Note: the PDK is modified. The flow below ran on IHP SG13G2 with a modified .lib file, in which the cells' delays, pin capacitances and power were randomly rescaled. The results are therefore not those of the original IHP SG13G2. The other PDK files (.lef, .gds, wire RC) are unchanged.

[config.mk]
export PLATFORM = ihp-sg13g2
export DESIGN_NAME = comm_send_flat
export DESIGN_NICKNAME = d
export VERILOG_FILES = /design/src/rtl/comm_pkg.sv /design/src/rtl/comm_send_if.sv /design/src/rtl/comm_tick_div.sv /design/src/rtl/comm_send.sv /design/src/flat_wrapper.sv
export SDC_FILE = /design/constraint.sdc
export NUM_CORES = 1
export LEC_CHECK = 0
export ABC_AREA = 1
export BUFFER_PORTS_ARGS = -buffer_cell sg13g2_buf_2
export CORE_ASPECT_RATIO = 1.1
export CORE_MARGIN = 35
export CORE_UTILIZATION = 45
export CTS_BUF_LIST = sg13g2_buf_8 sg13g2_buf_16
export DETAILED_ROUTE_END_ITERATION = 10
export LIB_FILES = /design/modified/sg13g2_stdcell_typ_1p20V_25C.lib
export PLACE_DENSITY = 0.66
export SLEW_MARGIN = 10
export SYNTH_ARGS = -nofsm -noshare
export SYNTH_HDL_FRONTEND = slang
export SYNTH_SLANG_ARGS = --single-unit
[constraint.sdc]
create_clock -name CLK -period 4.4 [get_ports CLK]
set_clock_uncertainty 0.15 [all_clocks]
set_input_delay 0.22 -clock CLK [delete_from_list [all_inputs] [get_ports CLK]]
set_output_delay 0.22 -clock CLK [all_outputs]
set_load 0.005 [all_outputs]
[src/rtl/comm_pkg.sv]
// Shared definitions for the comm_send / comm_recv pair: word geometry, idle code,
// sample-pair payload and the word-to-pair extraction helper.
package comm_pkg;

    localparam int unsigned COMM_WORD_W   = 128;
    localparam int unsigned COMM_SAMPLE_W = 8;
    localparam int unsigned COMM_PAIRS    = 8;
    localparam int unsigned COMM_PIDX_W   = $clog2(COMM_PAIRS);
    localparam int unsigned COMM_PAIR_W   = 2 * COMM_SAMPLE_W;

    localparam logic [COMM_SAMPLE_W-1:0] COMM_IDLE_CODE = 8'h80;

    typedef logic [COMM_WORD_W-1:0] comm_word_t;

    // One DA sample pair; da2 occupies the upper byte of each 16-bit lane.
    typedef struct packed {
        logic [COMM_SAMPLE_W-1:0] da2;
        logic [COMM_SAMPLE_W-1:0] da1;
    } comm_pair_t;

    typedef enum logic [1:0] {
        ST_IDLE    = 2'd0,
        ST_STREAM  = 2'd1,
        ST_STARVED = 2'd2
    } comm_send_state_t;

    function automatic comm_pair_t comm_pair(input comm_word_t word,
                                             input logic [COMM_PIDX_W-1:0] k);
        return comm_pair_t'(word[{k, 4'd0} +: COMM_PAIR_W]);
    endfunction

endpackage

[src/rtl/comm_send_if.sv]
// FIFO read port plus dual DA sample outputs of comm_send.
interface comm_send_if;
    import comm_pkg::*;

    logic                     rd_en;
    logic [COMM_WORD_W-1:0]   din;
    logic                     empty;
    logic [COMM_SAMPLE_W-1:0] da1;
    logic [COMM_SAMPLE_W-1:0] da2;
    logic                     da_valid;
    logic                     underrun;

    modport master (
        output rd_en,
        input  din,
        input  empty,
        output da1,
        output da2,
        output da_valid,
        output underrun
    );

    modport slave (
        input  rd_en,
        output din,
        output empty,
        input  da1,
        input  da2,
        input  da_valid,
        input  underrun
    );

endinterface

[src/rtl/comm_tick_div.sv]
// Sample-rate divider: tick is high for one cycle out of every DIV while en is high.
module comm_tick_div #(
    parameter int unsigned DIV = 4
) (
    input  logic CLK,
    input  logic RST,
    input  logic en,
    output logic tick
);

    localparam int unsigned CNT_W = (DIV > 1) ? $clog2(DIV) : 1;
    localparam logic [CNT_W-1:0] LAST = CNT_W'(DIV - 1);

    logic [CNT_W-1:0] cnt;

    always_ff @(posedge CLK or posedge RST) begin
        if (RST) begin
            cnt <= '0;
        end else if (!en || cnt == LAST) begin
            cnt <= '0;
        end else begin
            cnt <= cnt + CNT_W'(1);
        end
    end

    assign tick = en && (cnt == LAST);

endmodule

[src/rtl/comm_send.sv]
// Transmit side: prefetches 128-bit FIFO words and plays them out as eight
// (da1, da2) pairs, one per divider tick, with idle-code fallback on underrun.
module comm_send
    import comm_pkg::*;
#(
    parameter int unsigned              DIV       = 4,
    parameter logic [COMM_SAMPLE_W-1:0] IDLE_CODE = COMM_IDLE_CODE
) (
    input  logic        CLK,
    input  logic        RST,
    input  logic        en,
    output logic        busy,
    comm_send_if.master bus
);

    localparam logic [COMM_PIDX_W-1:0] LAST_PAIR = COMM_PIDX_W'(COMM_PAIRS - 1);

    comm_send_state_t        state, state_n;
    comm_word_t              sreg, sreg_n;
    comm_word_t              nbuf, nbuf_n;
    logic [COMM_PIDX_W-1:0]  pidx, pidx_n;
    logic                    nvalid, nvalid_n;
    logic                    pending, pending_n;
    comm_pair_t              da, da_n;
    logic                    da_valid, da_valid_n;
    logic                    underrun, underrun_n;
    logic                    tick;
    logic                    rd_en;

    comm_tick_div #(.DIV(DIV)) u_div (
        .CLK  (CLK),
        .RST  (RST),
        .en   (en),
        .tick (tick)
    );

    // Single outstanding read, only into an empty prefetch buffer.
    assign rd_en    = !RST && !nvalid && !pending && !bus.empty;
    assign bus.rd_en    = rd_en;
    assign bus.da1      = da.da1;
    assign bus.da2      = da.da2;
    assign bus.da_valid = da_valid;
    assign bus.underrun = underrun;

    always_ff @(posedge CLK or posedge RST) begin
        if (RST) begin
            state    <= ST_IDLE;
            sreg     <= '0;
            nbuf     <= '0;
            pidx     <= '0;
            nvalid   <= 1'b0;
            pending  <= 1'b0;
            da       <= '{da2: IDLE_CODE, da1: IDLE_CODE};
            da_valid <= 1'b0;
            underrun <= 1'b0;
            busy     <= 1'b0;
        end else begin
            state    <= state_n;
            sreg     <= sreg_n;
            nbuf     <= nbuf_n;
            pidx     <= pidx_n;
            nvalid   <= nvalid_n;
            pending  <= pending_n;
            da       <= da_n;
            da_valid <= da_valid_n;
            underrun <= underrun_n;
            busy     <= (state_n == ST_STREAM) || nvalid_n || pending_n;
        end
    end

    // ST_STARVED is "not active but started": the next empty tick reports underrun.
    always_comb begin
        state_n    = state;
        sreg_n     = sreg;
        nbuf_n     = nbuf;
        pidx_n     = pidx;
        nvalid_n   = nvalid;
        pending_n  = pending;
        da_n       = da;
        da_valid_n = 1'b0;
        underrun_n = 1'b0;

        if (pending) begin
            nbuf_n    = bus.din;
            nvalid_n  = 1'b1;
            pending_n = 1'b0;
        end
        if (rd_en) begin
            pending_n = 1'b1;
        end

        if (tick) begin
            unique case (state)
                ST_STREAM: begin
                    da_n       = comm_pair(sreg, pidx);
                    da_valid_n = 1'b1;
                    pidx_n     = pidx + COMM_PIDX_W'(1);
                    if (pidx == LAST_PAIR) begin
                        if (nvalid) begin
                            sreg_n   = nbuf;
                            nvalid_n = 1'b0;
                            pidx_n   = '0;
                        end else begin
                            state_n = ST_STARVED;
                        end
                    end
                end
                ST_IDLE, ST_STARVED: begin
                    if (nvalid) begin
                        sreg_n     = nbuf;
                        nvalid_n   = 1'b0;
                        da_n       = comm_pair(nbuf, COMM_PIDX_W'(0));
                        da_valid_n = 1'b1;
                        pidx_n     = COMM_PIDX_W'(1);
                        state_n    = ST_STREAM;
                    end else if (state == ST_STARVED) begin
                        da_n       = '{da2: IDLE_CODE, da1: IDLE_CODE};
                        underrun_n = 1'b1;
                        state_n    = ST_IDLE;
                    end
                end
                default: state_n = ST_IDLE;
            endcase
        end
    end

endmodule

[src/flat_wrapper.sv]
// flat-port wrapper written by rule: the top's interface ports become plain ports
module comm_send_flat import comm_pkg::*;
#(
    parameter int unsigned              DIV       = 4,
    parameter logic [COMM_SAMPLE_W-1:0] IDLE_CODE = COMM_IDLE_CODE
)
  (CLK, RST, en, busy, bus_rd_en, bus_din, bus_empty, bus_da1, bus_da2, bus_da_valid, bus_underrun);
  comm_send_if bus_i ();
  input  logic CLK;
  input  logic RST;
  input  logic en;
  output logic busy;
  output wire logic [$bits(bus_i.rd_en)-1:0] bus_rd_en;
  input wire logic [$bits(bus_i.din)-1:0] bus_din;
  input wire logic [$bits(bus_i.empty)-1:0] bus_empty;
  output wire logic [$bits(bus_i.da1)-1:0] bus_da1;
  output wire logic [$bits(bus_i.da2)-1:0] bus_da2;
  output wire logic [$bits(bus_i.da_valid)-1:0] bus_da_valid;
  output wire logic [$bits(bus_i.underrun)-1:0] bus_underrun;
  assign bus_rd_en = bus_i.rd_en;
  assign bus_i.din = bus_din;
  assign bus_i.empty = bus_empty;
  assign bus_da1 = bus_i.da1;
  assign bus_da2 = bus_i.da2;
  assign bus_da_valid = bus_i.da_valid;
  assign bus_underrun = bus_i.underrun;
  comm_send #(.DIV(DIV), .IDLE_CODE(IDLE_CODE)) u_core (.CLK(CLK), .RST(RST), .en(en), .busy(busy), .bus(bus_i));
endmodule
[ihp-sg13g2_excerpts/config.mk]
# Some lines of ihp-sg13g2/config.mk
# A value set with ?= is a default, which the design's own settings replace.
export DONT_USE_CELLS += \
sg13g2_lgcp_1 \
sg13g2_sighold \
sg13g2_slgcp_1 \
sg13g2_dfrbp_2
export IO_PLACER_V ?= Metal2
export IO_PLACER_H ?= Metal3
export MIN_ROUTING_LAYER    ?= Metal2
export MAX_ROUTING_LAYER    ?= Metal5
[ihp-sg13g2_excerpts/tech.lef]
# Some lines of ihp-sg13g2/lef/sg13g2_tech.lef
LAYER Metal2
  TYPE ROUTING ;
  DIRECTION VERTICAL ;
  PITCH 0.48 ;
  WIDTH 0.20 ;
END Metal2
LAYER Metal3
  TYPE ROUTING ;
  DIRECTION HORIZONTAL ;
  PITCH 0.42 ;
  WIDTH 0.20 ;
END Metal3
LAYER Metal4
  TYPE ROUTING ;
  DIRECTION VERTICAL ;
  PITCH 0.48 ;
  WIDTH 0.20 ;
END Metal4
LAYER Metal5
  TYPE ROUTING ;
  DIRECTION HORIZONTAL ;
  PITCH 0.42 ;
  WIDTH 0.20 ;
END Metal5
# Some lines of ihp-sg13g2/lef/sg13g2_stdcell.lef
SITE CoreSite
  CLASS CORE ;
  SIZE 0.48 BY 3.78 ;
END CoreSite
[ihp-sg13g2_excerpts/setRC.tcl]
# Some lines of ihp-sg13g2/setRC.tcl
# Resistance in kohm and capacitance in pF, per um of wire. Final timing uses extracted values instead.
set_layer_rc -layer Metal2 -resistance 2.53519E-03 -capacitance 1.69121E-04
set_layer_rc -layer Metal3 -resistance 1.54329E-03 -capacitance 1.82832E-04
set_layer_rc -layer Metal4 -resistance 6.31424E-04 -capacitance 1.66454E-04
set_layer_rc -layer Metal5 -resistance 6.84051E-04 -capacitance 8.57431E-05
set_wire_rc -signal -resistance 2.07259E-03 -capacitance 1.73072E-04
set_wire_rc -clock -resistance 2.48603E-03 -capacitance 1.44812E-04
[ihp-sg13g2_excerpts/modified/cells.lib]
/* modified .lib (not the original values) */
/* An excerpt, not the whole library; the values are the modified ones that the flow read. Cells:
   for some kinds of gate, the type with the most total area after synthesis of run 1. Some cells of
   the worst setup path after layout of run 1 are included. Delay tables are given for some arcs of
   that path, cut to the rows and columns near its slews and loads. Where several tables fit an
   arc's edges, the slowest sets its delay; tables that set no delay on this path are left out. The
   other tables are samples, cut to their first index points. Other cells, attributes and tables are
   omitted. */
/* /design/modified/sg13g2_stdcell_typ_1p20V_25C.lib (modified) */
library (sg13g2_stdcell_typ_1p20V_25C) {
  delay_model : table_lookup;
  capacitive_load_unit (1,pf);
  leakage_power_unit : "1pW";
  time_unit : "1ns";
  voltage_unit : "1V";
  nom_voltage : 1.2;
  power_lut_template (POWER_7x7ds1) {
    variable_1 : input_transition_time;
    variable_2 : total_output_net_capacitance;
  }
  lu_table_template (TIMING_DELAY_7x7ds1) {
    variable_1 : input_net_transition;
    variable_2 : total_output_net_capacitance;
  }
  power_lut_template (passive_POWER_7x1ds1) {
    variable_1 : input_transition_time;
  }
  cell (sg13g2_a21oi_2) {
    area : 14.5152;
    cell_leakage_power : 499.102;
    pin (Y) {
      direction : "output";
      function : "!((A1*A2)+B1)";
      max_capacitance : 0.6;
      timing () {
        related_pin : "A1";
        timing_sense : negative_unate;
        timing_type : combinational;
        cell_rise (TIMING_DELAY_7x7ds1) {
          index_1 ("0.0186, 0.0966");
          index_2 ("0.001, 0.0468");
          values ( \
            "0.051227, 0.214224", \
            "0.0807575, 0.253072" \
          );
        }
      }
    }
    pin (A1) {
      direction : "input";
      capacitance : 0.00517361;
    }
    pin (A2) {
      direction : "input";
      capacitance : 0.00541145;
    }
    pin (B1) {
      direction : "input";
      capacitance : 0.0050197;
    }
  }
  cell (sg13g2_buf_16) {
    area : 45.36;
    cell_leakage_power : 2756.93;
    pin (X) {
      direction : "output";
      function : "A";
      max_capacitance : 4.8;
    }
    pin (A) {
      direction : "input";
      capacitance : 0.0150039;
    }
  }
  cell (sg13g2_buf_2) {
    area : 9.072;
    pin (X) {
      direction : "output";
      function : "A";
      max_capacitance : 0.6;
      timing () {
        related_pin : "A";
        timing_sense : positive_unate;
        timing_type : combinational;
        cell_rise (TIMING_DELAY_7x7ds1) {
          index_1 ("0.0186, 0.0966, 0.174");
          index_2 ("0.001, 0.0468");
          values ( \
            "0.0661606, 0.148918", \
            "0.11034, 0.194373", \
            "0.138925, 0.224706" \
          );
        }
      }
    }
    pin (A) {
      direction : "input";
      capacitance : 0.00230495;
    }
  }
  cell (sg13g2_dfrbpq_1) {
    area : 48.9888;
    cell_leakage_power : 959.77;
    pin (Q) {
      direction : "output";
      function : "IQ";
      max_capacitance : 0.3;
      timing () {
        related_pin : "CLK";
        timing_sense : non_unate;
        timing_type : rising_edge;
        cell_rise (TIMING_DELAY_7x7ds1) {
          index_1 ("0.0186, 0.0966, 0.174");
          index_2 ("0.001, 0.0234, 0.039");
          values ( \
            "0.123486, 0.175029, 0.209249", \
            "0.153168, 0.205165, 0.239476", \
            "0.173446, 0.225348, 0.25965" \
          );
        }
      }
    }
    pin (CLK) {
      direction : "input";
      capacitance : 0.00182799;
      internal_power () {
        rise_power (passive_POWER_7x1ds1) {
          index_1 ("0.0186, 0.0966, 0.174");
          values ( \
            "0.00640714, 0.00618309, 0.0061984" \
          );
        }
      }
    }
    pin (D) {
      direction : "input";
      capacitance : 0.000936949;
    }
    pin (RESET_B) {
      direction : "input";
      capacitance : 0.0033572;
    }
    ff (IQ,IQN) {
      clear : "RESET_B'";
      clocked_on : "CLK";
      next_state : "D";
    }
  }
  cell (sg13g2_dlygate4sd3_1) {
    area : 16.3296;
    pin (X) {
      direction : "output";
      function : "A";
      max_capacitance : 0.3;
      timing () {
        related_pin : "A";
        timing_sense : positive_unate;
        timing_type : combinational;
        cell_rise (TIMING_DELAY_7x7ds1) {
          index_1 ("0.0186, 0.0966");
          index_2 ("0.001, 0.0234, 0.039");
          values ( \
            "0.40716, 0.499087, 0.552002", \
            "0.455089, 0.547061, 0.59988" \
          );
        }
      }
    }
    pin (A) {
      direction : "input";
      capacitance : 0.00132154;
    }
  }
  cell (sg13g2_inv_1) {
    area : 5.4432;
    cell_leakage_power : 86.9444;
    pin (Y) {
      direction : "output";
      function : "!(A)";
      max_capacitance : 0.3;
      timing () {
        related_pin : "A";
        timing_sense : negative_unate;
        timing_type : combinational;
        cell_rise (TIMING_DELAY_7x7ds1) {
          index_1 ("0.0186, 0.0966");
          index_2 ("0.001, 0.0234, 0.039");
          values ( \
            "0.0201534, 0.083199, 0.125574", \
            "0.0390367, 0.124831, 0.168895" \
          );
        }
      }
    }
    pin (A) {
      direction : "input";
      capacitance : 0.00232263;
    }
  }
  cell (sg13g2_mux2_1) {
    area : 18.144;
    cell_leakage_power : 428.63;
    pin (X) {
      direction : "output";
      function : "(!S*A0)+(S*A1)";
      max_capacitance : 0.3;
      timing () {
        related_pin : "A0";
        timing_sense : positive_unate;
        timing_type : combinational;
        cell_rise (TIMING_DELAY_7x7ds1) {
          index_1 ("0.0186, 0.0966, 0.174");
          index_2 ("0.001, 0.0234");
          values ( \
            "0.110423, 0.209128", \
            "0.16006, 0.25923", \
            "0.193837, 0.294255" \
          );
        }
      }
    }
    pin (A0) {
      direction : "input";
      capacitance : 0.00219663;
    }
    pin (A1) {
      direction : "input";
      capacitance : 0.00227884;
    }
    pin (S) {
      direction : "input";
      capacitance : 0.00398974;
    }
  }
  cell (sg13g2_nand2_1) {
    area : 7.2576;
    cell_leakage_power : 170.616;
    pin (Y) {
      direction : "output";
      function : "!(A*B)";
      max_capacitance : 0.3;
      timing () {
        related_pin : "B";
        timing_sense : negative_unate;
        timing_type : combinational;
        cell_fall (TIMING_DELAY_7x7ds1) {
          index_1 ("0.0186, 0.0966, 0.174");
          index_2 ("0.039, 0.0648");
          values ( \
            "0.241742, 0.374369", \
            "0.289205, 0.422159", \
            "0.332643, 0.467421" \
          );
        }
      }
    }
    pin (A) {
      direction : "input";
      capacitance : 0.00222217;
    }
    pin (B) {
      direction : "input";
      capacitance : 0.00229315;
    }
  }
  cell (sg13g2_nor2_1) {
    area : 7.2576;
    cell_leakage_power : 121.898;
    pin (Y) {
      direction : "output";
      function : "!(A+B)";
      max_capacitance : 0.3;
      internal_power () {
        related_pin : "B";
        rise_power (POWER_7x7ds1) {
          index_1 ("0.0186, 0.0966, 0.174");
          index_2 ("0.001, 0.0234, 0.039");
          values ( \
            "0.00120234, 0.00142722, 0.00142857", \
            "0.00115744, 0.00129088, 0.00131", \
            "0.00124038, 0.00127898, 0.00128923" \
          );
        }
      }
    }
    pin (A) {
      direction : "input";
      capacitance : 0.00273661;
    }
    pin (B) {
      direction : "input";
      capacitance : 0.00262715;
    }
  }
  cell (sg13g2_nor3_2) {
    area : 16.3296;
    pin (Y) {
      direction : "output";
      function : "!(A+B+C)";
      max_capacitance : 0.6;
      timing () {
        related_pin : "A";
        timing_sense : negative_unate;
        timing_type : combinational;
        cell_rise (TIMING_DELAY_7x7ds1) {
          index_1 ("0.174, 0.3294");
          index_2 ("0.001, 0.0468, 0.078");
          values ( \
            "0.092211, 0.271831, 0.387627", \
            "0.107968, 0.304755, 0.422437" \
          );
        }
      }
    }
    pin (A) {
      direction : "input";
      capacitance : 0.00518372;
    }
    pin (B) {
      direction : "input";
      capacitance : 0.00517662;
    }
    pin (C) {
      direction : "input";
      capacitance : 0.00501466;
    }
  }
  cell (sg13g2_o21ai_1) {
    area : 9.072;
    cell_leakage_power : 165.898;
    pin (Y) {
      direction : "output";
      function : "!((A1+A2)*B1)";
      max_capacitance : 0.3;
      timing () {
        related_pin : "B1";
        timing_sense : negative_unate;
        timing_type : combinational;
        when : "(!A1 * A2)";
        cell_rise (TIMING_DELAY_7x7ds1) {
          index_1 ("0.0186, 0.0966, 0.174");
          index_2 ("0.001, 0.0234");
          values ( \
            "0.0264734, 0.104902", \
            "0.0504919, 0.148729", \
            "0.0631374, 0.185284" \
          );
        }
      }
      internal_power () {
        related_pin : "B1";
        rise_power (POWER_7x7ds1) {
          index_1 ("0.0186, 0.0966, 0.174");
          index_2 ("0.001, 0.0234");
          values ( \
            "0.0012946, 0.00168719", \
            "0.00117737, 0.00150676", \
            "0.00129071, 0.00139619" \
          );
        }
      }
    }
    pin (A1) {
      direction : "input";
      capacitance : 0.00259609;
    }
    pin (A2) {
      direction : "input";
      capacitance : 0.00257226;
    }
    pin (B1) {
      direction : "input";
      capacitance : 0.00247142;
    }
  }
}
The following results are with the modified .lib, not the original.
Word-level counts from Yosys, hierarchy flattened:

Index checks and enable logic that the tools add are counted.

* add/sub/neg operators: 2
* equal/unequal tests: 8
* shifts and indexed selects: 1
* muxes and demuxes: 30
* reduce and logical (&&, ||, !) cells: 18

Operators by type and width (count)
* $mux 128: 2
* $pmux 128 s2: 1
* $shiftx 128x8->16: 1
* $mux 16: 2
* $pmux 16 s2: 1
* $mux 2: 6
* $mux 1: 11
* $mux 3: 3
* $reduce_and 3->1: 3
* $pmux 3 s2: 1
* $logic_not 1->1: 5
* $eq 2x1->1 const B: 2
* $eq 2x2->1 const B: 2
* $logic_and 1x1->1: 4
* $ne 2x1->1 const B: 2
* $pmux 1 s2: 2
* $pmux 2 s2: 1
* $add 3x1->3 const B: 1
* $eq 3x3->1 const B: 1
* $logic_or 1x1->1: 3
* $ne 3x1->1 const B: 1
* $add 2x1->2 const B: 1
* $logic_not 2->1: 1
* $reduce_bool 2->1: 1
* $reduce_or 2->1: 1

* register bits: 284
* word-level logic and storage cells: 71

Longest topological paths before layout:

Gate-level depths: netlist of run 1.

* word-level depth: 8
* gate-level depth with buffers: 12

Hierarchy:

A second synthesis of run 1 with hierarchy kept.

* cells, all modules: 1377
* area total of the unflattened synthesis: 23953.7 sq um

Modules (own cells, without submodules)
* comm_send: instances 1, cells each 1366, area each 23763.2 sq um
* comm_tick_div: instances 1, cells each 11, area each 190.5 sq um

Worst setup path before layout of run 1:

Ideal clock, no wire load.

* path kind: flip-flop to flip-flop
* from: register u_core.pidx[1]
* to: register u_core.sreg[1]
* setup time: 0.096 ns
* arrival: 0.924 ns
* setup slack: 3.230 ns
* stages on the path, launching flop included: 12
* cells stage by stage: dfrbpq_1 buf_8 nand2_2 buf_4 nor2_2 nor2_1 nor3_2 buf_8 buf_16 buf_16 nor2_1 a21oi_2

* longest elaborated chain between the ends: 3

RTL lines
* start, declared: RTL line comm_send.sv:21 `logic [COMM_PIDX_W-1:0] pidx, pidx_n;`
* start signal, assigned: RTL line comm_send.sv:61 `pidx <= pidx_n;`
* $eq 3x3->1: RTL line comm_send.sv:98 `if (pidx == LAST_PAIR) begin`
* $ne 2x1->1 (no line)
* $reduce_and 3->1 (no line)
* end signal, assigned: RTL line comm_send.sv:59 `sreg <= sreg_n;`
* end, declared: RTL line comm_send.sv:19 `comm_word_t sreg, sreg_n;`

Every way passes these cells.
A chain may end at the register's enable or synchronous reset.

Final worst setup path of run 1:

* from: input en
* to: register u_core.sreg[111]

* longest elaborated chain between the ends: 2

RTL lines
* start, declared: RTL line flat_wrapper.sv:11 `input logic en;`
* $logic_and 1x1->1: RTL line comm_tick_div.sv:26 `assign tick = en && (cnt == LAST);`
* $reduce_and 3->1 (no line)

Every way passes these cells.

The excerpt's cells in the synthesized netlist of run 1:

Cells by type
* dfrbpq_1: count 284, total area 13912.8 sq um
* nor2_1: count 240, total area 1741.8 sq um
* o21ai_1: count 130, total area 1179.4 sq um
* mux2_1: count 48, total area 870.9 sq um
* inv_1: count 155, total area 843.7 sq um
* a21oi_2: count 55, total area 798.3 sq um
* nand2_1: count 96, total area 696.7 sq um
* buf_16: count 14, total area 635.0 sq um
* buf_2: count 10, total area 90.7 sq um
* nor3_2: count 1, total area 16.3 sq um
* types not in the excerpt (12): count 291, total area 3048.2 sq um
* total: count 1324, total area 23834.0 sq um

Worst setup path after layout of run 1, arc by arc:

Extracted parasitics: loads include the wires, and delays are computed at the effective capacitance, not at the whole load.

* path kind: input port to flip-flop
* arrival at the input port: 0.2200 ns

Arc by arc
* dlygate4sd3_1: timing arc A -> X, edges rise -> rise, wire delay to the input 0.0001 ns, input transition 0.0002 ns, load capacitance 0.0065 pF, arc delay 0.4184 ns, output arrival 0.6386 ns
* buf_2: timing arc A -> X, edges rise -> rise, wire delay to the input 0.0001 ns, input transition 0.0551 ns, load capacitance 0.0085 pF, arc delay 0.1005 ns, output arrival 0.7391 ns
* nand2_1: timing arc B -> Y, edges rise -> fall, wire delay to the input 0.0001 ns, input transition 0.0355 ns, load capacitance 0.0394 pF, arc delay 0.2534 ns, output arrival 0.9926 ns
* nor3_2: timing arc A -> Y, edges fall -> rise, wire delay to the input 0.0009 ns, input transition 0.2867 ns, load capacitance 0.0456 pF, arc delay 0.2902 ns, output arrival 1.2837 ns
* buf_1: timing arc A -> X, edges rise -> rise, wire delay to the input 0.0008 ns, input transition 0.2728 ns, load capacitance 0.0212 pF, arc delay 0.2172 ns, output arrival 1.5017 ns
* buf_1: timing arc A -> X, edges rise -> rise, wire delay to the input 0.0002 ns, input transition 0.1137 ns, load capacitance 0.0266 pF, arc delay 0.1921 ns, output arrival 1.6940 ns
* buf_1: timing arc A -> X, edges rise -> rise, wire delay to the input 0.0002 ns, input transition 0.1352 ns, load capacitance 0.0248 pF, arc delay 0.1930 ns, output arrival 1.8873 ns
* buf_1: timing arc A -> X, edges rise -> rise, wire delay to the input 0.0004 ns, input transition 0.1269 ns, load capacitance 0.0339 pF, arc delay 0.2203 ns, output arrival 2.1080 ns
* buf_1: timing arc A -> X, edges rise -> rise, wire delay to the input 0.0003 ns, input transition 0.1699 ns, load capacitance 0.0264 pF, arc delay 0.2101 ns, output arrival 2.3184 ns
* nand2_2: timing arc A -> Y, edges rise -> fall, wire delay to the input 0.0002 ns, input transition 0.1350 ns, load capacitance 0.0031 pF, arc delay 0.0765 ns, output arrival 2.3950 ns
* o21ai_1: timing arc B1 -> Y, edges fall -> rise, wire delay to the input 0.0000 ns, input transition 0.0534 ns, load capacitance 0.0041 pF, arc delay 0.0492 ns, output arrival 2.4443 ns

* arrival: 2.4443 ns
* required time: 4.5061 ns
* setup slack: 2.0618 ns

The following results are with the modified .lib, not the original.
==> impl_metrics.json, run 1 <==
{
  "row_count": 63,
  "fin_nets": 1862,
  "yosys_warnings": 1,
  "cts.sinks": 284,
  "vias_per_cell": 5.70,
  "antenna_found_initial": 0,
  "crit_slowest_cell": "dlygate4sd3_1",
  "synth_seq_cells": 284,
  "dp_hpwl_mm": 38.0,
  "worstPathArrival_ns": 2.44,
  "netlist_area_mm2": 0.0238,
  "core_area_mm2": 0.0522,
  "worst_r2r_startpoint": "u_core.u_div.cnt[0]",
  "tightest_slew_ns": 0.362,
  "grt_max_degree": 9,
  "period_share_pct": 53.1,
  "crit_buf_inv": 7,
  "vias": 9880,
  "dr.pass1.iters": 4,
  "layout_commonest_cell": "dfrbpq_1",
  "syn_avg_cell_area_um2": 18.0,
  "postCtsSetupBuffers": 0,
  "antenna_left": 0,
  "slew-limit-headroom_pct": 85.5,
  "tns_ns": 0,
  "taps": 0,
  "diodes": 0,
  "worstPathRequired_ns": 4.51,
  "die_h_um": 311,
  "startpoint": "en",
  "io_pins": 152,
  "die_area_mm2": 0.0901,
  "worstSetupEndpointType": "register",
  "remaining_drc_errors": 0,
  "power.density_mw_per_mm2": 222,
  "rrSetupSlack_ns": 2.20,
  "status": "finished, final reports clean",
  "grt_pass1_vias": 10600,
  "fin_area_mm2": 0.0290,
  "grt_pass1_wl_mm": 74.0,
  "dpl_cell_area_mm2": 0.0248,
  "routed_wl_mm": 48.7,
  "clk_latency_ns": 0.36,
  "max_freq_mhz": 428,
  "gp_congestion": 0.524,
  "crit_type": "input port to register",
  "max_stage_delay_ns": 0.42,
  "synthTopCellsByArea": "dfrbpq_1 58%, nor2_1 7.3%, o21ai_1 4.9%",
  "synth_top_area_share_pct": 58.4,
  "ys_seq_area_share_pct": 58.4,
  "yosysUniqueCellTypes": 22,
  "clockBufferDepth": 3,
  "gr-total-overflow": 0,
  "layout-drive-gt1-share_pct": 17.8,
  "maxCapViolCount": 0,
  "crit_path_start_kind": "input port",
  "cp_top_family": "buffers and inverters",
  "path_cells": "dlygate4sd3_1, buf_2, nand2_1, nor3_2, buf_1, buf_1, buf_1, buf_1, buf_1, nand2_2, o21ai_1",
  "finalCriticalPeriod_ns": 2.34,
  "synth_cells": 1324,
  "syn2layout_area_growth_pct": 21.9,
  "cts_buffers": 45,
  "drv_slew": 0,
  "hold_path.class": "register to register",
  "htree_num_levels": 3,
  "hold_viol": 0,
  "leakagePower_nw": 3230,
  "wl_per_cell_um": 28.1,
  "drv_fanout": 0,
  "whs_endpoint": "u_core.u_div.cnt[0]",
  "rsz0062_at_grt": "false",
  "cts.clk_slew.worst_paths_ns": 0.03,
  "yosys.area.top_type": "dfrbpq_1",
  "die_x_um": 289,
  "clock-root-buffer": "buf_8",
  "crit_path_max_fanout": 8,
  "port_buffers": 151,
  "synthFlopType": "dfrbpq_1",
  "holdPathStages": 1,
  "vdd_drop_max_mv": 3.29,
  "r2r_end": "u_core.sreg[111]",
  "cpMostUsedCell": "buf_1",
  "setup_violations": 0,
  "cts_tree": "done",
  "start_util_pct": 45.6,
  "worst-r2r-cell-count": 11,
  "layout_common_cells": "284 x dfrbpq_1, 240 x nor2_1, 158 x buf_1",
  "track_usage_pct": 7.03,
  "syn_nets": 1456,
  "fillCellCount": 2761,
  "drt_first_iter_violations": 468,
  "hp-start": "u_core.u_div.cnt[0]"
}
-- cells by family after synthesis --
group	share of synthesized area [%]
AOI/OAI and AO/OA	9.36
buffers and inverters	10.2
DFF	58.4
muxes	3.65
and+or+nand+nor	18.4
-- stage by stage --
| stage | setup WS (ns) | total power, mW | cells | utilization, % | hold slack (ns) |
|---|---|---|---|---|---|
| final | 2.06 | 6.46 | 1733 | 55.6 | 0.0690 |
| after global routing | 1.91 | 6.92 | 1733 | 55.6 | 0.0826 |
| after CTS | 2.10 | 6.50 | 1733 | 55.6 | 0.0707 |
| after detailed placement | 2.17 | 4.93 | 1551 | 47.5 | 0.0613 |
| after global placement | 2.22 | 4.88 | 1551 | 47.5 | 0.0532 |
| after floorplan | 0.857 | 4.29 | 1324 | - | 0.0428 |
-- registers in the layout, indices dropped and copies added, names as in the netlist --
register,flops
u_core.nbuf,128
u_core.sreg,128
u_core.bus.da1,8
u_core.bus.da2,8
u_core.pidx,3
u_core.state,2
u_core.u_div.cnt,2
u_core.bus.da_valid,1
u_core.bus.underrun,1
u_core.busy,1
u_core.nvalid,1
u_core.pending,1
-- timing repair --
item                                   in CTS  in global routing
endpoints found under the hold margin     134                  0
hold buffers                              132                  0
gates resized for setup                     0                  0
-- metal layers --
| layer | global-route usage, % | wire (um) | up-vias | part of all wire [%] |
|---|---|---|---|---|
| Metal4 | 0 | 841 | 0 | 1.7 |
| Metal5 | 0 | 0 | - | 0 |
| Metal1 | - | - | 5282 | - |
| Metal2 | 16.4 | 24700 | 4463 | 51 |
| Metal3 | 12.1 | 23200 | 135 | 48 |
-- layout make-up --
type	instances	area, um^2	share of cell area [%]
clock buffers	50	2050	7.06
inverters	159	894	3.08
multi-input cells	797	7500	25.8
repair buffers	443	4690	16.1
flip-flops and latches	284	13900	47.9
-- synthesized netlist by cell type, types with 20 or more instances --
master,n
a21oi_1,28
a21oi_2,55
buf_1,34
buf_8,20
dfrbpq_1,284
inv_1,155
mux2_1,48
nand2_1,96
nand2_2,41
nor2_1,240
nor2b_1,67
nor3_1,58
nor4_1,28
o21ai_1,130
-- where the power goes --
part	switching (mW)	total [mW]	internal, mW
clock network	0.638	1.51	0.871
logic	1.01	1.58	0.570
registers	0.367	3.37	3.00
-- worst max-delay path by stage --
stage	end	cells past startpoint	slack (ns)
after floorplan	u_core.bus.da1[0]	1	0.86
after global placement	u_core.sreg[116]	10	2.22
after detailed placement	u_core.sreg[110]	10	2.17
after CTS	u_core.sreg[111]	11	2.10
after global routing	u_core.sreg[30]	11	1.91
final	u_core.sreg[111]	11	2.06
Note: power is estimated with default switching activity, not from simulation.
==> run 2, diff against run 1 <==
clock period = 2.2 ns   (was 4.4 ns; I/O delays follow)
The following results are with the modified .lib, not the original.
==> run 2 against run 1 <==
First-iteration DRC count fell by 13%. Die area is the same. Routed wire length up 0.95%. Combinational power grew 99%. Setup slack worse by 1.7 ns. Final area increased by 0.39%. Critical path depth down 2. Register-to-register slack got worse by 1.8 ns. Largest cell class unchanged.
==> impl_metrics.json, run 2 (same netlist as run 1, synthesis figures left out) <==
{
  "r2r_end": "u_core.sreg[85]",
  "drt_first_iter_violations": 407,
  "layout_common_cells": "284 x dfrbpq_1, 240 x nor2_1, 161 x buf_2",
  "status": "finished, final reports clean",
  "multi_input_comb_area_mm2": 0.00750,
  "drv_fanout": 0,
  "worstPathArrival_ns": 1.94,
  "crit_type": "input port to register",
  "cts.sinks": 284,
  "startpoint": "en",
  "die_h_um": 311,
  "metal4_length_mm": 1.17,
  "syn2layout_area_growth_pct": 22.3,
  "grt_pass1_vias": 10500,
  "max_stage_delay_ns": 0.42,
  "use_metal4_pct": 0.0467,
  "layout_commonest_cell": "dfrbpq_1",
  "fin_util_pct": 55.8,
  "grt_busiest_layer": "Metal2",
  "maxCapViolCount": 0,
  "dr.pass1.iters": 4,
  "taps": 0,
  "wl_metal2_mm": 24.7,
  "fin_nets": 1870,
  "antenna_found_initial": 0,
  "path_cells": "dlygate4sd3_1, buf_2, nand2_1, nor3_2, buf_1, buf_1, buf_1, nand2_1, o21ai_1",
  "crit_end": "u_core.sreg[85]",
  "power.density_mw_per_mm2": 443,
  "grt_use_metal3_pct": 12.0,
  "fillCellCount": 2722,
  "cp_top_family": "buffers and inverters",
  "grt_pass1_wl_mm": 74.0,
  "layout-drive-gt1-share_pct": 18.4,
  "core_area_mm2": 0.0522,
  "dp_hpwl_mm": 38.6,
  "routed_wl_mm": 49.2,
  "crit_path_max_fanout": 8,
  "io_pins": 152,
  "diodes": 0,
  "tns_ns": 0,
  "worst-r2r-cell-count": 9,
  "cts.clk_slew.worst_paths_ns": 0.03,
  "worst_r2r_startpoint": "u_core.u_div.cnt[0]",
  "worstPathRequired_ns": 2.30,
  "htree_num_levels": 3,
  "vdd_drop_max_mv": 7.79,
  "wl_per_cell_um": 28.3,
  "crit_slowest_cell": "dlygate4sd3_1",
  "crit_path_start_kind": "input port",
  "wl_metal3_mm": 23.3,
  "gr-total-overflow": 0,
  "worstSetupEndpointType": "register",
  "grt_max_degree": 9,
  "placed_cells": 1560,
  "hold_path.class": "input port to async pin",
  "vias_per_cell": 5.74,
  "cpMostUsedCell": "buf_1",
  "finalNonFillerCells": 1741,
  "cts_buffers": 45,
  "setup_violations": 0,
  "total_power_mw": 12.9,
  "cp.depth": 9,
  "rsz0062_at_grt": "false",
  "clockBufferDepth": 3,
  "max_freq_mhz": 543,
  "clock-root-buffer": "buf_8",
  "die_area_mm2": 0.0901,
  "start_util_pct": 45.6,
  "reg_top3": "u_core.nbuf: 128 flops, u_core.sreg: 128 flops",
  "port_buffers": 151,
  "hold_viol": 0,
  "drv_slew": 0,
  "cts_tree": "done",
  "vias": 9989,
  "tightest_slew_ns": 0.298,
  "leakagePower_nw": 3240,
  "seq_area_mm2": 0.0139,
  "die_x_um": 289,
  "track_usage_pct": 7.06,
  "gp_congestion": 0.535,
  "crit_buf_inv": 5,
  "rrSetupSlack_ns": 0.39,
  "antenna_left": 0,
  "clk_latency_ns": 0.36,
  "grtUsagemetal2_pct": 16.6,
  "slew-limit-headroom_pct": 88.1,
  "remaining_drc_errors": 0,
  "finalCriticalPeriod_ns": 1.84,
  "period_share_pct": 83.7,
  "row_count": 63
}
run 2: cell types whose count changed in the layout (fill, tap and decap cells not counted), sizes merged:
| cell | delta |
|---|---|
| buf | +9 |
| dlygate4sd3 | -1 |
run 2: layer usage:
layer,vias up,part of all wire [%]
Metal1,5282,-
Metal2,4559,50
Metal3,148,47
Metal4,0,2.4
Metal5,-,0
run 2: metrics by stage:
stage	hold slack (ns)	area [um^2]	setup slack, ns
after global routing	0.0388	29200	0.258
after detailed placement	0.0632	25000	0.449
after global placement	0.0545	25000	0.492
final	0.0587	29200	0.359
after floorplan	0.0222	23800	0.250
after CTS	0.0349	29200	0.403
run 2: report_power, final:
part / switching, mW / internal [mW] / total, mW
sequential: 0.763 / 6.01 / 6.77
clock: 1.24 / 1.74 / 2.99
combinational: 1.99 / 1.15 / 3.14
run 2: area by class of cell:
| cell class | count | area share (%) |
|---|---|---|
| multi-input cells | 797 | 25.7 |
| repair buffers | 451 | 16.5 |
| flip-flops and latches | 284 | 47.7 |
| inverters | 159 | 3.07 |
| clock buffers | 50 | 7.03 |
run 2: worst min path at each step:
stage,end,slack (ns),cells past startpoint
after floorplan,u_core.pending,0.02,1
after global placement,u_core.u_div.cnt[0],0.05,1
after detailed placement,u_core.u_div.cnt[0],0.06,1
after CTS,u_core.bus.da_valid,0.03,3
after global routing,u_core.pending,0.04,3
final,u_core.nvalid,0.06,3
run 2: repair_timing:
| item | in CTS | in global routing |
|---|---|---|
| resized for setup | 0 | 0 |
| hold endpoints to repair | 135 | 0 |
| setup buffers | 0 | 0 |
| hold buffers | 131 | 0 |
run 2: worst min-delay path, delay by kind of cell:
kind	cells	cell delay (ns)
buffers and inverters	3	0.36
==> run 3, diff against run 2 <==
clock period = 1.8 ns   (was 2.2 ns; I/O delays follow)
The following results are with the modified .lib, not the original.
==> run 3 against run 2 <==
Combinational power is 24% higher. Non-clock buffer count is 16 higher. Utilization is 0.44 points higher. Global-route usage hardly changed. Final cell count is 0.92% higher. Critical path type is now register to register. Sequential power is 22% higher. Setup slack worse by 0.24 ns. Sequential share of layout area is 0.37 points lower. Die area stayed put. Largest cell class unchanged. Via count hardly changed. Register-to-register slack worse by 0.27 ns. Largest power group unchanged. Count of clock-buffer cells in the layout stayed put.
==> impl_metrics.json, run 3 (same netlist as run 1, synthesis figures left out) <==
{
  "antenna_found_initial": 0,
  "slew-limit-headroom_pct": 86.6,
  "worstSetupEndpointType": "register",
  "tightest_slew_ns": 0.336,
  "dr.pass1.iters": 5,
  "grt_max_degree": 9,
  "hold_path.class": "register to register",
  "vdd_drop_max_mv": 7.75,
  "hold_viol": 0,
  "htree_num_levels": 3,
  "whs_endpoint": "u_core.u_div.cnt[0]",
  "hp-start": "u_core.u_div.cnt[0]",
  "power.density_mw_per_mm2": 538,
  "layout_commonest_cell": "dfrbpq_1",
  "grt_pass1_wl_mm": 74.5,
  "crit_path_start_kind": "register",
  "row_count": 63,
  "max_freq_mhz": 596,
  "routed_wl_mm": 49.5,
  "holdPathStages": 1,
  "finalCriticalPeriod_ns": 1.68,
  "taps": 0,
  "vias_per_cell": 5.68,
  "start_util_pct": 45.6,
  "leakagePower_nw": 3210,
  "core_area_mm2": 0.0522,
  "port_buffers": 151,
  "fillCellCount": 2729,
  "postCtsSetupBuffers": 0,
  "layout_common_cells": "284 x dfrbpq_1, 240 x nor2_1, 163 x buf_1, 163 x buf_2, 154 x inv_1",
  "r2r_end": "u_core.sreg[98]",
  "cts_tree": "done",
  "drv_slew": 0,
  "drt_first_iter_violations": 430,
  "clk_latency_ns": 0.35,
  "pwr-share-clk_pct": 23.2,
  "cts_buffers": 45,
  "die_h_um": 311,
  "period_share_pct": 93.2,
  "layout-drive-gt1-share_pct": 18.7,
  "rsz0062_at_grt": "false",
  "worstPathArrival_ns": 1.78,
  "vias": 9986,
  "remaining_drc_errors": 0,
  "clockBufferDepth": 3,
  "finalNonFillerCells": 1757,
  "reg_top3": "u_core.nbuf: 128 flops, u_core.sreg: 128 flops",
  "track_usage_pct": 7.05,
  "p_comb_share_pct": 24.6,
  "cts.clk_slew.worst_paths_ns": 0.03,
  "gp_congestion": 0.525,
  "grt_pass1_vias": 10500,
  "max_stage_delay_ns": 0.20,
  "cp_top_family": "buffers and inverters",
  "antenna_left": 0,
  "power.share.switching_pct": 31.1,
  "setup_violations": 0,
  "crit_buf_inv": 4,
  "die_x_um": 289,
  "dp_hpwl_mm": 38.1,
  "syn2layout_area_growth_pct": 23.3,
  "p_seq_share_pct": 52.2,
  "rrSetupSlack_ns": 0.12,
  "total_power_mw": 15.8,
  "fin_nets": 1886,
  "die_area_mm2": 0.0901,
  "maxCapViolCount": 0,
  "drv_fanout": 0,
  "worstPathRequired_ns": 1.90,
  "p_sw_mw": 4.92,
  "worst_r2r_startpoint": "u_core.pidx[1]",
  "placed_cells": 1575,
  "path_cells": "nand2_2, nor2_2, nor2_1, nor3_2, buf_8, buf_2, buf_2, buf_1, nand2_2, o21ai_1",
  "io_pins": 152,
  "fin_util_pct": 56.3,
  "gr-total-overflow": 0,
  "diodes": 0,
  "crit_slowest_cell": "dfrbpq_1",
  "cts_resized": 0,
  "tns_ns": 0,
  "crit_path_max_fanout": 8,
  "internal-power_mw": 10.9,
  "worst-r2r-cell-count": 10,
  "clock-root-buffer": "buf_8",
  "status": "finished, final reports clean",
  "crit_type": "register to register",
  "wl_per_cell_um": 28.2,
  "cts.sinks": 284
}
-- run 3: stage by stage --
step / setup slack [ns] / area [um^2] / hold slack [ns]
2_1_floorplan: 0.622 / 23800 / 0.00215
3_3_place_gp: 0.295 / 25200 / 0.0503
3_5_place_dp: 0.157 / 25200 / 0.0519
4_1_cts: 0.139 / 29400 / 0.0584
5_1_grt: 0.00216 / 29400 / 0.0691
6_report: 0.122 / 29400 / 0.0591
-- run 3: layout make-up --
cell class	instances	area (um^2)	area share (%)
timing repair buffer	467	5030	17.1
multi-input combinational	797	7500	25.5
clock buffer	50	2050	6.98
inverter	159	900	3.06
sequential	284	13900	47.3
-- run 3: what timing repair did --
action                                  CTS  global route
endpoints found under the hold margin   150             0
endpoints found under the setup margin    0             0
hold buffers                            132             0
-- run 3: worst register-to-register path, delay by kind of cell, from the launching register on --
family | cells | stage delay, ns
AOI/OAI and AO/OA | 1 | 0.05
buffers and inverters | 4 | 0.61
DFF | 1 | 0.20
and+or+nand+nor | 5 | 0.57
-- run 3: how the worst max path moves through the flow --
| stage | startpoint | end | slack [ns] | cells past startpoint |
|---|---|---|---|---|
| 2_1_floorplan | RST | u_core.bus.da1[0] | 0.62 | 1 |
| 3_3_place_gp | u_core.pidx[1] | u_core.sreg[100] | 0.29 | 9 |
| 3_5_place_dp | u_core.pidx[1] | u_core.sreg[98] | 0.16 | 10 |
| 4_1_cts | u_core.pidx[1] | u_core.sreg[98] | 0.14 | 10 |
| 5_1_grt | u_core.pidx[1] | u_core.sreg[98] | 0.002 | 10 |
| 6_report | u_core.pidx[1] | u_core.sreg[98] | 0.12 | 10 |
-- run 3: power by group through the flow --
stage	Clock, mW	Combinational (mW)	Sequential (mW)
2_1_floorplan	0	2.55	7.88
3_3_place_gp	0	3.68	8.30
3_5_place_dp	0	3.77	8.32
4_1_cts	3.71	3.92	8.30
5_1_grt	3.92	4.54	8.47
6_report	3.67	3.88	8.26
-- run 3: metal layers --
metal	part of all wire [%]	GRT usage (%)	wire, um	up-vias
Metal5	0	0	0	-
Metal4	2.0	0	1010	0
Metal3	47	11.9	23200	153
Metal2	51	16.8	25300	4513
Metal1	-	-	-	5320
